<file path="src/rtl/gnr_node_param.sv">
// Gene-regulatory-network node with two trajectories: a fast one (s1) that
// steps on every start_s1, and a slow one (s0) that steps on every
// SLOW_DIV-th start_s0. Mode 0 uses a boolean rule; mode 1 uses an
// activator/inhibitor popcount vote. Knockout and overexpression override
// the evaluated value on both trajectories.
module gnr_node_param #(
    parameter int unsigned NUM_ACT   = 4,
    parameter int unsigned NUM_INH   = 1,
    parameter int unsigned SLOW_DIV  = 2,
    parameter int unsigned RULE_MODE = 0
) (
    input  logic               clk,
    input  logic               rst,
    input  logic               reset_nos,
    input  logic               init_state,
    input  logic               start_s0,
    input  logic               start_s1,
    input  logic [NUM_ACT-1:0] act_s0,
    input  logic [NUM_ACT-1:0] act_s1,
    input  logic [NUM_INH-1:0] inh_s0,
    input  logic [NUM_INH-1:0] inh_s1,
    input  logic               ko_en,
    input  logic               oe_en,
    output logic               s0,
    output logic               s1,
    output logic               chg_s0,
    output logic               chg_s1,
    output logic               match
);

    localparam int unsigned CA_W  = $clog2(NUM_ACT + 1);
    localparam int unsigned CI_W  = $clog2(NUM_INH + 1);
    localparam int unsigned CNT_W = (CA_W > CI_W) ? CA_W : CI_W;
    localparam int unsigned PH_W  = 4;

    localparam logic [PH_W-1:0] PH_LAST = PH_W'(SLOW_DIV - 1);
    // After a hard reset the slow phase starts at 1, so the first slow step
    // is skipped unless reset_nos realigns it.
    localparam logic [PH_W-1:0] PH_RST  = (SLOW_DIV > 1) ? PH_W'(1) : PH_W'(0);

    logic [PH_W-1:0] ph;
    logic            nxt_s0;
    logic            nxt_s1;
    logic            upd_s0;

    // Number of active activator inputs.
    function automatic logic [CNT_W-1:0] count_act(input logic [NUM_ACT-1:0] v);
        logic [CNT_W-1:0] c;
        c = '0;
        for (int i = 0; i < int'(NUM_ACT); i++) begin
            c = c + CNT_W'(v[i]);
        end
        return c;
    endfunction

    // Number of active inhibitor inputs.
    function automatic logic [CNT_W-1:0] count_inh(input logic [NUM_INH-1:0] v);
        logic [CNT_W-1:0] c;
        c = '0;
        for (int i = 0; i < int'(NUM_INH); i++) begin
            c = c + CNT_W'(v[i]);
        end
        return c;
    endfunction

    // Regulatory rule for one trajectory; cur is that trajectory's state.
    function automatic logic eval_rule(input logic [NUM_ACT-1:0] act,
                                       input logic [NUM_INH-1:0] inh,
                                       input logic               cur);
        logic [CNT_W-1:0] ca;
        logic [CNT_W-1:0] ci;
        logic             r;
        ca = count_act(act);
        ci = count_inh(inh);
        if (RULE_MODE == 0) begin
            r = (|act) & ~(|inh);
        end else if (ca > ci) begin
            r = 1'b1;
        end else if (ca < ci) begin
            r = 1'b0;
        end else begin
            r = cur;
        end
        return r;
    endfunction

    // Evaluated next values with knockout taking priority over overexpression.
    always_comb begin
        nxt_s0 = eval_rule(act_s0, inh_s0, s0);
        nxt_s1 = eval_rule(act_s1, inh_s1, s1);
        if (ko_en) begin
            nxt_s0 = 1'b0;
            nxt_s1 = 1'b0;
        end else if (oe_en) begin
            nxt_s0 = 1'b1;
            nxt_s1 = 1'b1;
        end
        upd_s0 = start_s0 && (ph == '0);
    end

    // Fast trajectory state and change pulse.
    always_ff @(posedge clk) begin
        if (rst) begin
            s1     <= 1'b0;
            chg_s1 <= 1'b0;
        end else if (reset_nos) begin
            s1     <= init_state;
            chg_s1 <= 1'b0;
        end else begin
            chg_s1 <= start_s1 && (nxt_s1 != s1);
            if (start_s1) begin
                s1 <= nxt_s1;
            end
        end
    end

    // Slow trajectory state, change pulse and divider phase.
    always_ff @(posedge clk) begin
        if (rst) begin
            s0     <= 1'b0;
            chg_s0 <= 1'b0;
            ph     <= PH_RST;
        end else if (reset_nos) begin
            s0     <= init_state;
            chg_s0 <= 1'b0;
            ph     <= '0;
        end else begin
            chg_s0 <= upd_s0 && (nxt_s0 != s0);
            if (upd_s0) begin
                s0 <= nxt_s0;
            end
            if (start_s0) begin
                ph <= (ph == PH_LAST) ? '0 : ph + PH_W'(1);
            end
        end
    end

    assign match = ~(s0 ^ s1);

endmodule

</file>
<file path="config.mk">
export PLATFORM = asap7
export DESIGN_NAME = gnr_node_param
export DESIGN_NICKNAME = d
export VERILOG_FILES = /design/src/rtl/gnr_node_param.sv
export SDC_FILE = /design/constraint.sdc
export NUM_CORES = 1
export LEC_CHECK = 0
export BUFFER_PORTS_ARGS = -buffer_cell BUFx2_ASAP7_75t_R
export CAP_MARGIN = 10
export CORE_AREA = 1 1 5.1 5.3
export CORNER = BC
export DETAILED_ROUTE_END_ITERATION = 16
export DIE_AREA = 0 0 6.1 6.3
export GPL_ROUTABILITY_DRIVEN = 0
export PLACE_DENSITY = 0.69
export SLEW_MARGIN = 10
export SYNTH_ARGS = -nofsm -noshare
export SYNTH_HDL_FRONTEND = slang
export SYNTH_SLANG_ARGS = --single-unit
</file>
<file path="constraint.sdc">
# times in ps, capacitances in fF
create_clock -name clk -period 150 [get_ports clk]
set_input_delay 30 -clock clk [delete_from_list [all_inputs] [get_ports clk]]
set_output_delay 30 -clock clk [all_outputs]
set_load 0.5 [all_outputs]
</file>
<file path="asap7_excerpts/config.mk">
# Excerpt of asap7/config.mk
# The design's config.mk overrides what is set with ?=.
export DONT_USE_CELLS          = *x1p*_ASAP7* *xp*_ASAP7*
export DONT_USE_CELLS          += SDF* ICG*
export PLACE_DENSITY ?= 0.60
export MIN_ROUTING_LAYER       ?= M2
export MIN_CLK_ROUTING_LAYER   ?= M4
export MAX_ROUTING_LAYER       ?= M7
</file>
<file path="asap7_excerpts/tech.lef">
# Excerpt of asap7/lef/asap7_tech_1x_201209.lef
LAYER M2
  TYPE ROUTING ;
  DIRECTION HORIZONTAL ;
  WIDTH 0.018 ;
  PITCH 0.045 0.036 ;
END M2
LAYER M3
  TYPE ROUTING ;
  DIRECTION VERTICAL ;
  PITCH 0.036 ;
  WIDTH 0.018 ;
END M3
LAYER M4
  TYPE ROUTING ;
  DIRECTION HORIZONTAL ;
  PITCH 0.048 ;
  WIDTH 0.024 ;
END M4
LAYER M5
  TYPE ROUTING ;
  DIRECTION VERTICAL ;
  PITCH 0.048 ;
  WIDTH 0.024 ;
END M5
LAYER M6
  TYPE ROUTING ;
  DIRECTION HORIZONTAL ;
  PITCH 0.064 ;
  WIDTH 0.032 ;
END M6
LAYER M7
  TYPE ROUTING ;
  DIRECTION VERTICAL ;
  PITCH 0.064 ;
  WIDTH 0.032 ;
  TYPE ROUTING ;
  DIRECTION VERTICAL ;
END M7
# Excerpt of asap7/lef/asap7sc7p5t_28_R_1x_220121a.lef
SITE asap7sc7p5t
  CLASS CORE ;
  SIZE 0.054 BY 0.270 ;
END asap7sc7p5t
</file>
<file path="asap7_excerpts/setRC.tcl">
# Excerpt of asap7/setRC.tcl
# Resistance in kohm and capacitance in fF, per um of wire. Final timing uses extracted values instead.
set_layer_rc -layer M2 -resistance 4.62311E-02 -capacitance 1.84542E-01
set_layer_rc -layer M3 -resistance 3.63251E-02 -capacitance 1.53955E-01
set_layer_rc -layer M4 -resistance 2.03083E-02 -capacitance 1.89434E-01
set_layer_rc -layer M5 -resistance 1.93005E-02 -capacitance 1.71593E-01
set_layer_rc -layer M6 -resistance 1.18619E-02 -capacitance 1.76146E-01
set_layer_rc -layer M7 -resistance 1.25311E-02 -capacitance 1.47030E-01
set_wire_rc -signal -resistance 3.23151E-02 -capacitance 1.73323E-01
set_wire_rc -clock -resistance 5.13971E-02 -capacitance 1.44549E-01
</file>
<file path="asap7_excerpts/cells.lib">
/* An excerpt, not the whole library; the values are those that the flow read. It holds, for a
   selection of cell families, the type with the most total area after synthesis of run 1. It also
   covers part of the worst setup path after synthesis of run 1. Some of that path's arcs have their
   delay table, with only the index points near the path's slews and loads. Further tables are
   examples, with their first few index points only. Units and nominal conditions, the same in each
   file, are given once. Other cells, attributes and tables are omitted. */
/* asap7/lib/NLDM/asap7sc7p5t_INVBUF_RVT_FF_nldm_220122.lib.gz */
library (asap7sc7p5t_INVBUF_RVT_FF_nldm_211120) {
  delay_model : table_lookup;
  capacitive_load_unit (1,ff);
  leakage_power_unit : "1pW";
  time_unit : "1ps";
  voltage_unit : "1V";
  nom_temperature : 0;
  nom_voltage : 0.77;
  operating_conditions (PVT_0P77V_0C) {
    process : 1;
    temperature : 0;
    voltage : 0.77;
  }
  cell (INVx1_ASAP7_75t_R) {
    area : 0.04374;
    leakage_power () {
      value : 32.6162;
    }
    pin (Y) {
      direction : output;
      function : "!A";
    }
    pin (A) {
      direction : input;
      capacitance : 0.683716;
    }
  }
}
/* asap7/lib/NLDM/asap7sc7p5t_SIMPLE_RVT_FF_nldm_211120.lib.gz */
library (asap7sc7p5t_SIMPLE_RVT_FF_nldm_250407) {
  lu_table_template (delay_template_7x7) {
    variable_1 : input_net_transition;
    variable_2 : total_output_net_capacitance;
  }
  cell (AND2x4_ASAP7_75t_R) {
    area : 0.1458;
    pin (Y) {
      direction : output;
      function : "(A * B)";
      timing () {
        related_pin : "B";
        timing_sense : positive_unate;
        timing_type : combinational;
        cell_rise (delay_template_7x7) {
          index_1 ("5, 10, 20");
          index_2 ("2.88, 5.76");
          values ( \
            "14.0492, 16.5452", \
            "15.5063, 17.9984", \
            "18.0845, 20.5913" \
          );
        }
      }
    }
    pin (A) {
      direction : input;
      capacitance : 1.12829;
    }
    pin (B) {
      direction : input;
      capacitance : 1.0873;
    }
  }
  cell (NAND2x1_ASAP7_75t_R) {
    area : 0.08748;
    cell_leakage_power : 73.0228;
    leakage_power () {
      value : 73.0228;
    }
    pin (Y) {
      direction : output;
      function : "(!A) + (!B)";
    }
    pin (A) {
      direction : input;
      capacitance : 1.07898;
    }
    pin (B) {
      direction : input;
      capacitance : 1.08055;
    }
  }
  cell (OR4x1_ASAP7_75t_R) {
    area : 0.10206;
    pin (Y) {
      direction : output;
      function : "(A) + (B) + (C) + (D)";
      timing () {
        related_pin : "B";
        timing_sense : positive_unate;
        timing_type : combinational;
        cell_fall (delay_template_7x7) {
          index_1 ("20, 40");
          index_2 ("1.44, 2.88");
          values ( \
            "29.6945, 34.3977", \
            "33.656, 38.4304" \
          );
        }
      }
    }
    pin (A) {
      direction : input;
      capacitance : 0.65693;
    }
    pin (B) {
      direction : input;
      capacitance : 0.613645;
    }
    pin (C) {
      direction : input;
      capacitance : 0.612334;
    }
    pin (D) {
      direction : input;
      capacitance : 0.630443;
    }
  }
  cell (XOR2x2_ASAP7_75t_R) {
    area : 0.16038;
    pin (Y) {
      direction : output;
      function : "(A * !B) + (!A * B)";
      timing () {
        related_pin : "B";
        timing_sense : non_unate;
        timing_type : combinational;
        cell_rise (delay_template_7x7) {
          index_1 ("5, 10, 20");
          index_2 ("1.44, 2.88");
          values ( \
            "23.7563, 26.3745", \
            "25.3921, 28.0178", \
            "28.3523, 30.9757" \
          );
        }
      }
    }
    pin (A) {
      direction : input;
      capacitance : 0.995826;
    }
    pin (B) {
      direction : input;
      capacitance : 1.08174;
    }
  }
}
/* asap7/lib/NLDM/asap7sc7p5t_SEQ_RVT_FF_nldm_220123.lib */
library (asap7sc7p5t_SEQ_RVT_FF_nldm_220123) {
  lu_table_template (delay_template_7x7) {
    variable_1 : input_net_transition;
    variable_2 : total_output_net_capacitance;
  }
  power_lut_template (passive_power_template_7x1) {
    variable_1 : input_transition_time;
  }
  cell (DFFHQNx1_ASAP7_75t_R) {
    area : 0.2916;
    leakage_power () {
      value : 150.698;
    }
    pin (QN) {
      direction : output;
      function : "IQN";
      timing () {
        related_pin : "CLK";
        timing_sense : non_unate;
        timing_type : rising_edge;
        cell_fall (delay_template_7x7) {
          index_1 ("5, 10, 20");
          index_2 ("2.88, 5.76, 11.52");
          values ( \
            "41.5655, 50.4255, 65.2031", \
            "43.095, 51.954, 66.7169", \
            "45.8049, 54.6668, 69.46" \
          );
        }
      }
    }
    pin (CLK) {
      direction : input;
      capacitance : 0.52201;
      internal_power () {
        when : "(!D * !QN)";
        fall_power (passive_power_template_7x1) {
          index_1 ("5, 10");
          values ( \
            "0.729938, 0.724046" \
          );
        }
      }
    }
    pin (D) {
      direction : input;
      capacitance : 0.62135;
    }
    ff (IQN,IQNN) {
      clocked_on : "CLK";
      next_state : "!D";
    }
  }
}
</file>
# Word-level counts from Yosys, hierarchy flattened
# Index checks and enable logic that the tools add are counted.
# totals
regBits	8
ramBits	0
n_memories	0
inputBits	18
latch_bits	0
out_inout_bits	5
mem_bits_ro	0
# classes
n_div	0
bitwise_logic	6
eq_ne	3
reduce_logical	10
n_shift	0
order_cmp	0
n_mux	11
mul	0
addsub	1
# op_table
cell	n
1-bit 2-to-1 mux	10
4-bit OR reduction	2
2-bit nonzero test	3
4-bit by 1-bit adder with 4-bit output (second input constant)	1
4-bit by 1-bit == test with 1-bit output (second input constant)	1
4-bit logical NOT	1
4-bit 2-to-1 mux	1
1-bit logical AND	3
1-bit inverter	3
1-bit AND	2
1-bit inequality test	2
2-bit OR reduction	1
1-bit XOR	1

# Logic depth before layout (Yosys ltp)
# Gate-level depths: netlist of run 1.
# logic_depth
depth_word	6
depth_mapped	4

# Worst setup path after synthesis of run 1
# OpenSTA, ideal clock, no wires.
# synth_path
path_type	register to register
from	register ph[1]
to	register ph[3]
setup_slack_ps	21.6
setup_time_ps	14.9
path_stages_with_launch	4
arrival_time_ps	113.5
required_time_ps	135.1
path_cell_list	DFFHQNx1 -> OR4x1 -> XOR2x2 -> AND2x4
# synth_between
elab_chain_cells	2
word_cells_on_any_way	3
# synth_rtl
element	line_no	rtl
start, declared	41	logic [PH_W-1:0] ph;
start signal, assigned	133	ph <= (ph == PH_LAST) ? '0 : ph + PH_W'(1);
4-bit by 1-bit adder with 4-bit output / 4-bit by 1-bit == test with 1-bit output (equally long branches)	133	
4-bit 2-to-1 mux (*)	133	
# Every way passes the cells marked *; elsewhere a longest branch is shown, timed or not.
# A chain may end at the register's enable or synchronous reset.

# Worst setup path in the final report of run 1
# layout_path
from	register s1
to	output port match
# layout_between
elab_chain_cells	2
# layout_rtl
element	line_no	rtl
start, declared	25	output logic s1,
start signal, assigned	107	s1 <= init_state;
start signal, assigned	112	s1 <= nxt_s1;
1-bit XOR	138	assign match = ~(s0 ^ s1);
1-bit inverter	138	
end, declared	28	output logic match
# No other way between the ends.

# Use of the excerpt's cells after synthesis of run 1
# synth_cell_usage
lib_cell	n	total_area_um2
DFFHQNx1	8	2.333
INVx1	9	0.394
NAND2x1	4	0.350
OR4x1	3	0.306
XOR2x2	1	0.160
AND2x4	1	0.146
other types (13)	23	2.639
all cells	49	6.328

# Slew, load and delay along the worst setup path after synthesis of run 1
# OpenSTA, ideal clock, no wires.
# synth_path_start
path_type	register to register
launch_clock_arrival_ps	0.0
# synth_path_arcs
lib_cell	pins	edges	input_transition_ps	load_cap_fF	cell_delay_ps
DFFHQNx1	CLK->QN	rise->fall	0.0	3.58	42.2
OR4x1	B->Y	fall->fall	28.0	1.68	32.1
XOR2x2	B->Y	fall->rise	15.1	1.09	26.3
AND2x4	B->Y	rise->rise	8.1	0.62	13.0
# synth_capture
arrival_time_ps	113.5
required_time_ps	135.1
setup_slack_ps	21.6

==> flow_summary_export.csv, run 1 <==
group,metric,value,unit
run_status,status,"completed",
yosys,synth_fp_nets,67,
routing,dr.pass1.iters,1,
floorplan,die_x,6.10,µm
yosys,ys_ff_latch,8,
routing,drt-vias-per-instance,4.79,
timing,rsz0062_at_grt,"false",
grt,grt_overflow,0,
yosys,syn_avg_cell_area,0.129,µm²
clock_network,htree_levels,1,
floorplan,core,16.4,µm²
clock_network,hold_buffers,0,
clock_network,cts_resized,0,
power,powerDensity,20400,nW/µm²
yosys,yosysMostFrequentCell,"INVx1",
timing,setup_viol,0,
setup_path,worstPathMaxFanout,3,
timing,fin_crit_sh,0.966,
routing,drcViolationCount,0,
floorplan,start_util,0.386,
yosys,ys_seq_area_frac,0.369,
routing,vias,498,
grt,grt.total_usage,0.0406,
routing,drt-initial-drc-count,0,
clock_network,root_buffer,"BUFx2",
yosys,synth_common_cells,"9 x INVx1, 8 x DFFHQNx1, 4 x NAND2x1",
setup_path,r2r-end,"s0",
setup_path,path_class,"flop to primary output",
yosys,yosys.area.top_type,"DFFHQNx1",
routing,wl_per_cell,1.07,µm
clock_network,post-cts-setup-buffers,0,
clock_network,cts_buffers,3,
timing,hold_viol_final,0,
yosys,syn_inst,49,
setup_path,startpoint_type,"flop",
routing,totalWireLength,111,µm
cells_and_area,drive_gt1_frac,0.500,
floorplan,dieArea,38.4,µm²
floorplan,fp-row-count,15,
timing,finalCriticalPeriod,145,ps
setup_path,r2r_cells,3,
cells_and_area,multi_input_area,3.60,µm²
power,vdd_drop_max,0.00500,V
clock_network,cts_tree,"built",
yosys,netlist.area_leader.share,0.369,
cells_and_area,post-route-util,0.550,
floorplan,ios,23,
yosys,synth_area,6.33,µm²
yosys,ys_warn_count,1,
floorplan,die_y,6.30,µm
timing,fin_hold_ws,16.0,ps
clock_network,cts_buffer_depth,2,
cells_and_area,seq_area,2.33,µm²
clock_network,clk_latency,28,ps
grt,first_global_vias,519,
setup_path,startpoint,"s1",
setup_path,crit_path_end_kind,"primary output",
grt,grt_pass1_wl,200,µm
cells_and_area,area_delta_synth_final,42.6,%
yosys,synth_top_flop_cell,"DFFHQNx1",
timing,slew_headroom,0.898,
power,power_leakage,5.09,nW
setup_path,reg2reg_from,"ph[0]",
setup_path,critPathArrivalTime,115,ps
worst_hold_path,holdPathEnd,"chg_s1",
clock_network,clock_sinks,8,
yosys,ys_types,19,
timing,tightest_slew,32.7,ps
setup_path,reg2reg_slack,23,ps
setup_path,worstPathRequired,120,ps
timing,final_max_slew_viol_count,0,
cells_and_area,diodes,0,
cells_and_area,nNetsFinal,94,
yosys,synthTopCellsByArea,"DFFHQNx1 37%, INVx1 6.2%, NAND2x1 5.5%, XNOR2x1 5.5%, XNOR2x2 5.1%",
worst_hold_path,whs_path_depth,2,
timing,max_freq,6900,MHz
clock_network,clk_pin_slew,11,ps
cells_and_area,nFillCells,100,
timing,tns,0,ps
placement,port_buffers,22,
worst_hold_path,hold_start,"start_s1",
job,cap_violations,0,
timing,fin_skew,1.67,ps
grt,grt_max_degree,6,
worst_hold_path,holdCritPathClass,"input pin to flop",
yosys,async_flop_share,0,
routing,drtAntennaViolNets,0,
placement,dp.final_hpwl,98.7,µm
[worst max-delay path, cell delays in order (launching register included)]
cell and delay (ps):
DFFHQNx1 47, XNOR2x2 28, BUFx2 13
[where the power goes]
group | switching, mW | leakage [nW] | total (mW) | internal (mW)
Clock | 0.0274 | 0.130 | 0.0542 | 0.0268
Combinational | 0.0159 | 3.67 | 0.0423 | 0.0264
Sequential | 0.00372 | 1.29 | 0.0880 | 0.0842
[cells by family (layout without fill, tap and decap cells)]
kind of cell              Yosys count  after routing  share of synthesized area
AOI/OAI and AO/OA                   8              8                      0.147
xor gates and xnor gates            5              5                      0.131
buffers and inverters               9             34                     0.0622
DFF                                 8              8                      0.369
and+or+nand+nor                    19             19                      0.290
[final cells by class]
type | count | share of cell area
Clock buffer | 3 | 0.0242
Sequential cell | 8 | 0.258
Multi-Input combinational cell | 32 | 0.399
Tap cell | 30 | 0.0969
Inverter | 9 | 0.0436
Timing Repair Buffer | 22 | 0.178
[registers in the layout (all words and copies together), names as in the netlist]
signal,cells
s0,1
s1,1
chg_s0,1
chg_s1,1
ph,4
[stage by stage]
stage	setup WS, ps	std cells	area (µm²)	power, mW
global route	0.957	104	9.03	0.190
detailed placement	12.3	101	8.81	0.133
CTS	5.06	104	9.03	0.184
floorplan	21.6	49	6.33	0.114
finish	5.15	104	9.03	0.184
global placement	13.5	101	8.81	0.133
[layer usage]
metal  routed length [µm]  up-vias  track usage
M6                      0        0            0
M3                     41       39       0.0635
M1                      -      215            -
M2                     40      238       0.0773
M5                      6        0       0.0283
M7                      0        -            0
M4                     22        6       0.0367
[cell usage in the layout, fill, tap and decap left out]
cell | netlist | layout
AND5x1 | 1 | 1
DFFHQNx1 | 8 | 8
BUFx2 | 0 | 25
NOR2x1 | 3 | 3
NAND2x1 | 4 | 4
INVx1 | 9 | 9
AO21x1 | 1 | 1
OA211x2 | 2 | 2
XNOR2x2 | 2 | 2
OR4x1 | 3 | 3
AND3x1 | 1 | 1
OA21x2 | 2 | 2
AND2x4 | 1 | 1
AND4x1 | 1 | 1
AOI21x1 | 1 | 1
AND3x2 | 2 | 2
XNOR2x1 | 2 | 2
XOR2x2 | 1 | 1
OR3x1 | 3 | 3
AO22x2 | 2 | 2
[how the worst max path moves through the flow]
| stage | slack (ps) | endpoint | cells past startpoint |
|---|---|---|---|
| after floorplan | 22 | ph[3] | 3 |
| after global placement | 14 | ph[3] | 5 |
| after detailed placement | 12 | ph[3] | 5 |
| after CTS | 5 | match | 2 |
| after global routing | 1 | match | 2 |
| final | 5 | match | 2 |
Note: power is estimated with default switching activity, not from simulation.
==> inputs of run 2 (changes only) <==
Settings changed: CAP_MARGIN 10 to default, PLACE_DENSITY 0.69 to default, PLACE_DENSITY_LB_ADDON from default to 0.12.
==> run 2 against run 1 <==
Effect of this change:
- die area is the same
- wire length grew 4.5%
- critical path type unchanged
- first-iteration DRC count grew 3
- sequential power is essentially flat
- clock power shrank 0.9%
- via count grew 2.0%
==> flow_summary_export.csv, run 2 (synthesis gave the netlist of run 1 again) <==
group,metric,value,unit
run_status,status,"completed",
power,p_sw_frac,0.254,
timing,max_freq,6890,MHz
setup_path,cp_slowest_stage_delay,47,ps
clock_network,htree_levels,1,
routing,drtAntennaViolNets,0,
floorplan,core,16.4,µm²
setup_path,crit_path_end_kind,"primary output",
cells_and_area,layout_common_cells,"25 x BUFx2, 9 x INVx1, 8 x DFFHQNx1, 4 x NAND2x1",
power,p_switching,47.2,µW
power,p_comb_frac,0.238,
grt,grt_pass1_wl,201,µm
floorplan,start_util,0.386,
power,seqPwrFrac,0.473,
worst_hold_path,holdCritPathClass,"input pin to flop",
clock_network,cts_tree,"built",
cells_and_area,nNetsFinal,95,
power,powerDensity,20400,nW/µm²
setup_path,cp_num_buf_inv,1,
cells_and_area,drive_gt1_frac,0.507,
clock_network,cts_resized,0,
cells_and_area,area_delta_synth_final,44.0,%
floorplan,die_x,6.10,µm
timing,finalCriticalPeriod,145,ps
grt,grt_overflow,0,
clock_network,hold_buffers,0,
grt,first_global_vias,549,
setup_path,worstPathMaxFanout,3,
timing,slew_headroom,0.894,
timing,fin_crit_sh,0.968,
cells_and_area,largest_register,"ph",
power,power_leakage,5.18,nW
setup_path,critical-path-top-delay-family,"flip-flops",
timing,final_max_slew_viol_count,0,
grt,grt_max_degree,6,
routing,vias,508,
placement,place_inst,101,
setup_path,crit_slowest_cell,"DFFHQNx1",
clock_network,clk_latency,28,ps
setup_path,worstPathRequired,120,ps
timing,tightest_slew,33.8,ps
setup_path,startpoint_type,"flop",
clock_network,cts_buffer_depth,2,
clock_network,clk_pin_slew,11,ps
placement,dp.final_hpwl,103,µm
routing,totalWireLength,116,µm
floorplan,ios,23,
setup_path,critPathArrivalTime,115,ps
power,vdd_drop_max,0.00413,V
job,cap_violations,0,
cells_and_area,diodes,0,
cells_and_area,seq_area,2.33,µm²
timing,fin_skew,1.33,ps
floorplan,dieArea,38.4,µm²
floorplan,fp-row-count,15,
setup_path,path_class,"flop to primary output",
timing,setup_viol,0,
timing,rsz0062_at_grt,"false",
power,intPower,138,µW
clock_network,root_buffer,"BUFx2",
cells_and_area,largest_register_ffs,4,
clock_network,cts_buffers,3,
clock_network,post-cts-setup-buffers,0,
cells_and_area,nFillCells,104,
timing,hold_viol_final,0,
floorplan,die_y,6.30,µm
cells_and_area,multi_input_area,3.60,µm²
power,clockPowerShare,0.290,
grt,grt.total_usage,0.0435,
routing,drt-vias-per-instance,4.84,
clock_network,clock_sinks,8,
timing,fin_hold_ws,16.0,ps
setup_path,path_cells,"XNOR2x2 -> BUFx2",
cells_and_area,final_common_cell,"BUFx2",
timing,tns,0,ps
routing,dr.pass1.iters,3,
routing,wl_per_cell,1.10,µm
routing,drcViolationCount,0,
cells_and_area,instances_no_fill,105,
placement,port_buffers,22,
routing,drt-initial-drc-count,3,
[run 2: path summary, 6_finish.rpt]
check / depth (start not counted) / slack (ps) / startpoint / endpoint
max reg2reg: 3 / 23 / ph[1] / ph[3]
max: 2 / 5 / s1 / match
min reg2reg: 2 / 52 / ph[2] / ph[2]
min: 2 / 16 / start_s1 / chg_s1
[run 2: through the flow]
step / utilization / setup WS [ps] / area (µm²) / total power, mW
global route: 0.556 / 1.92 / 9.11 / 0.192
finish: 0.556 / 4.79 / 9.11 / 0.186
detailed placement: 0.537 / 12.3 / 8.81 / 0.133
CTS: 0.550 / 1.09 / 9.03 / 0.186
floorplan: - / 21.6 / 6.33 / 0.114
global placement: 0.537 / 13.2 / 8.81 / 0.133
[run 2: final cells by class]
cell class                 instances  share of cell area
multi-input combinational         32               0.395
sequential                         8               0.256
timing repair buffer              23               0.186
tap                               30              0.0960
inverter                           9              0.0432
clock buffer                       3              0.0240
[run 2: power groups by stage]
stage,Sequential [mW],Combinational [mW],Clock (mW)
2_1_floorplan,0.0900,0.0244,0
3_3_place_gp,0.0904,0.0424,0
3_5_place_dp,0.0905,0.0428,0
4_1_cts,0.0881,0.0429,0.0548
5_1_grt,0.0879,0.0462,0.0580
6_report,0.0878,0.0441,0.0537
[run 2: metal layers]
metal	vias to the layer above	share of wire	wire length, µm	track usage
M5	0	0.12	14	0.0392
M4	18	0.14	16	0.0356
M6	0	0	0	0
M2	237	0.31	36	0.0723
M3	36	0.41	48	0.0724
M1	217	-	-	-
M7	-	0	0	0
==> inputs of run 3 (changes only) <==
Settings changed: CORE_AREA 1 1 5.1 5.3 to 0.5 0.5 4.6 4.8, DIE_AREA 0 0 6.1 6.3 to 0 0 5.1 5.3.
==> run 3 against run 2 <==
Effect of this change:
- sequential power is essentially flat
- via count rose by 0.98%
- setup slack worse by 0.21 ps
- die area fell by 30%
- wire length decreased by 9.5%
- hold slack worse by 0.38 ps
- fmax down 0.14%
- non-clock buffer count is the same
- critical path type unchanged
- largest cell class unchanged
- highest routed layer unchanged
==> flow_summary_export.csv, run 3 (synthesis gave the netlist of run 1 again) <==
group,metric,value,unit
run_status,status,"completed",
clock_network,clk_pin_slew,11,ps
routing,drcViolationCount,0,
cells_and_area,largest_register_ffs,4,
floorplan,ios,23,
cells_and_area,largest_register,"ph",
clock_network,cts_resized,0,
timing,setup_viol,0,
floorplan,core,16.4,µm²
floorplan,fp-row-count,15,
timing,fin_skew,1.13,ps
floorplan,start_util,0.386,
floorplan,die_y,5.30,µm
setup_path,r2r_cells,3,
setup_path,crit_path_end_kind,"primary output",
routing,dr.pass1.iters,2,
setup_path,worstPathMaxFanout,3,
cells_and_area,final_common_cell,"BUFx2",
placement,place_ws,12.7,ps
power,powerDensity,20300,nW/µm²
timing,slew_headroom,0.894,
routing,drt-vias-per-instance,4.89,
timing,final_max_slew_viol_count,0,
clock_network,hold_buffers,0,
cells_and_area,area_delta_synth_final,44.0,%
timing,hold_viol_final,0,
clock_network,post-cts-setup-buffers,0,
cells_and_area,diodes,0,
worst_hold_path,whs_path_depth,2,
clock_network,clock_sinks,8,
clock_network,cts_buffers,3,
clock_network,root_buffer,"BUFx2",
routing,wl_per_cell,1.00,µm
cells_and_area,nNetsFinal,95,
worst_hold_path,holdCritPathClass,"input pin to flop",
power,power_leakage,5.18,nW
timing,rsz0062_at_grt,"false",
clock_network,cts_tree,"built",
timing,tns,0,ps
routing,vias,513,
cells_and_area,post-route-util,0.556,
clock_network,clk_latency,28,ps
setup_path,critPathArrivalTime,115,ps
routing,drt-initial-drc-count,7,
timing,max_freq,6880,MHz
timing,fin_ws,4.59,ps
cells_and_area,nFillCells,100,
timing,fin_crit_sh,0.969,
grt,grt.total_usage,0.0604,
power,vdd_drop_max,0.00593,V
timing,tightest_slew,33.9,ps
power,power,185,µW
placement,port_buffers,22,
grt,grt_overflow,0,
floorplan,die_x,5.10,µm
cells_and_area,drive_gt1_frac,0.507,
setup_path,startpoint_type,"flop",
setup_path,worstPathRequired,120,ps
cells_and_area,layout_common_cells,"25 x BUFx2, 9 x INVx1, 8 x DFFHQNx1, 4 x NAND2x1",
job,cap_violations,0,
clock_network,htree_levels,1,
grt,grt_max_degree,6,
grt,first_global_vias,573,
routing,totalWireLength,105,µm
timing,finalCriticalPeriod,145,ps
clock_network,cts_buffer_depth,2,
routing,drtAntennaViolNets,0,
setup_path,path_class,"flop to primary output",
grt,grt_pass1_wl,191,µm
timing,fin_hold_ws,15.6,ps
floorplan,dieArea,27.0,µm²
placement,dp.final_hpwl,87.6,µm
[run 3: worst paths after layout]
check	from	endpoint	slack, ps
worst max-delay path	s1	match	5
worst min-delay path	start_s1	chg_s1	16
worst max register to register	ph[1]	s0	23
worst min register to register	ph[2]	ph[2]	52
[run 3: layout make-up]
type / count / area [µm²] / area share
tap: 30 / 0.875 / 0.0960
clock buffer: 3 / 0.219 / 0.0240
inverter: 9 / 0.394 / 0.0432
timing repair buffer: 23 / 1.69 / 0.186
sequential: 8 / 2.33 / 0.256
multi-input combinational: 32 / 3.60 / 0.395
[run 3: worst max-delay path, stage by stage (launching register included)]
cell and delay (ps):
DFFHQNx1 47, XNOR2x2 28, BUFx2 13
[run 3: layer usage]
layer | GRT usage | vias to the layer above | wire length, µm
M3 | 0.113 | 31 | 51
M6 | 0 | 0 | 0
M2 | 0.116 | 245 | 38
M7 | 0 | - | 0
M5 | 0.0216 | 0 | 5
M1 | - | 216 | -
M4 | 0.0496 | 21 | 9
[run 3: power breakdown]
group / leakage (nW) / internal [mW] / switching [mW] / total (mW)
Combinational: 3.76 / 0.0274 / 0.0166 / 0.0440
Clock: 0.130 / 0.0267 / 0.0265 / 0.0532
Sequential: 1.29 / 0.0843 / 0.00348 / 0.0878
[run 3: per-stage QoR]
| stage | instances | instance area (µm²) |
|---|---|---|
| floorplan | 49 | 6.33 |
| global route | 105 | 9.11 |
| detailed placement | 101 | 8.81 |
| finish | 105 | 9.11 |
| global placement | 101 | 8.81 |
| CTS | 104 | 9.03 |
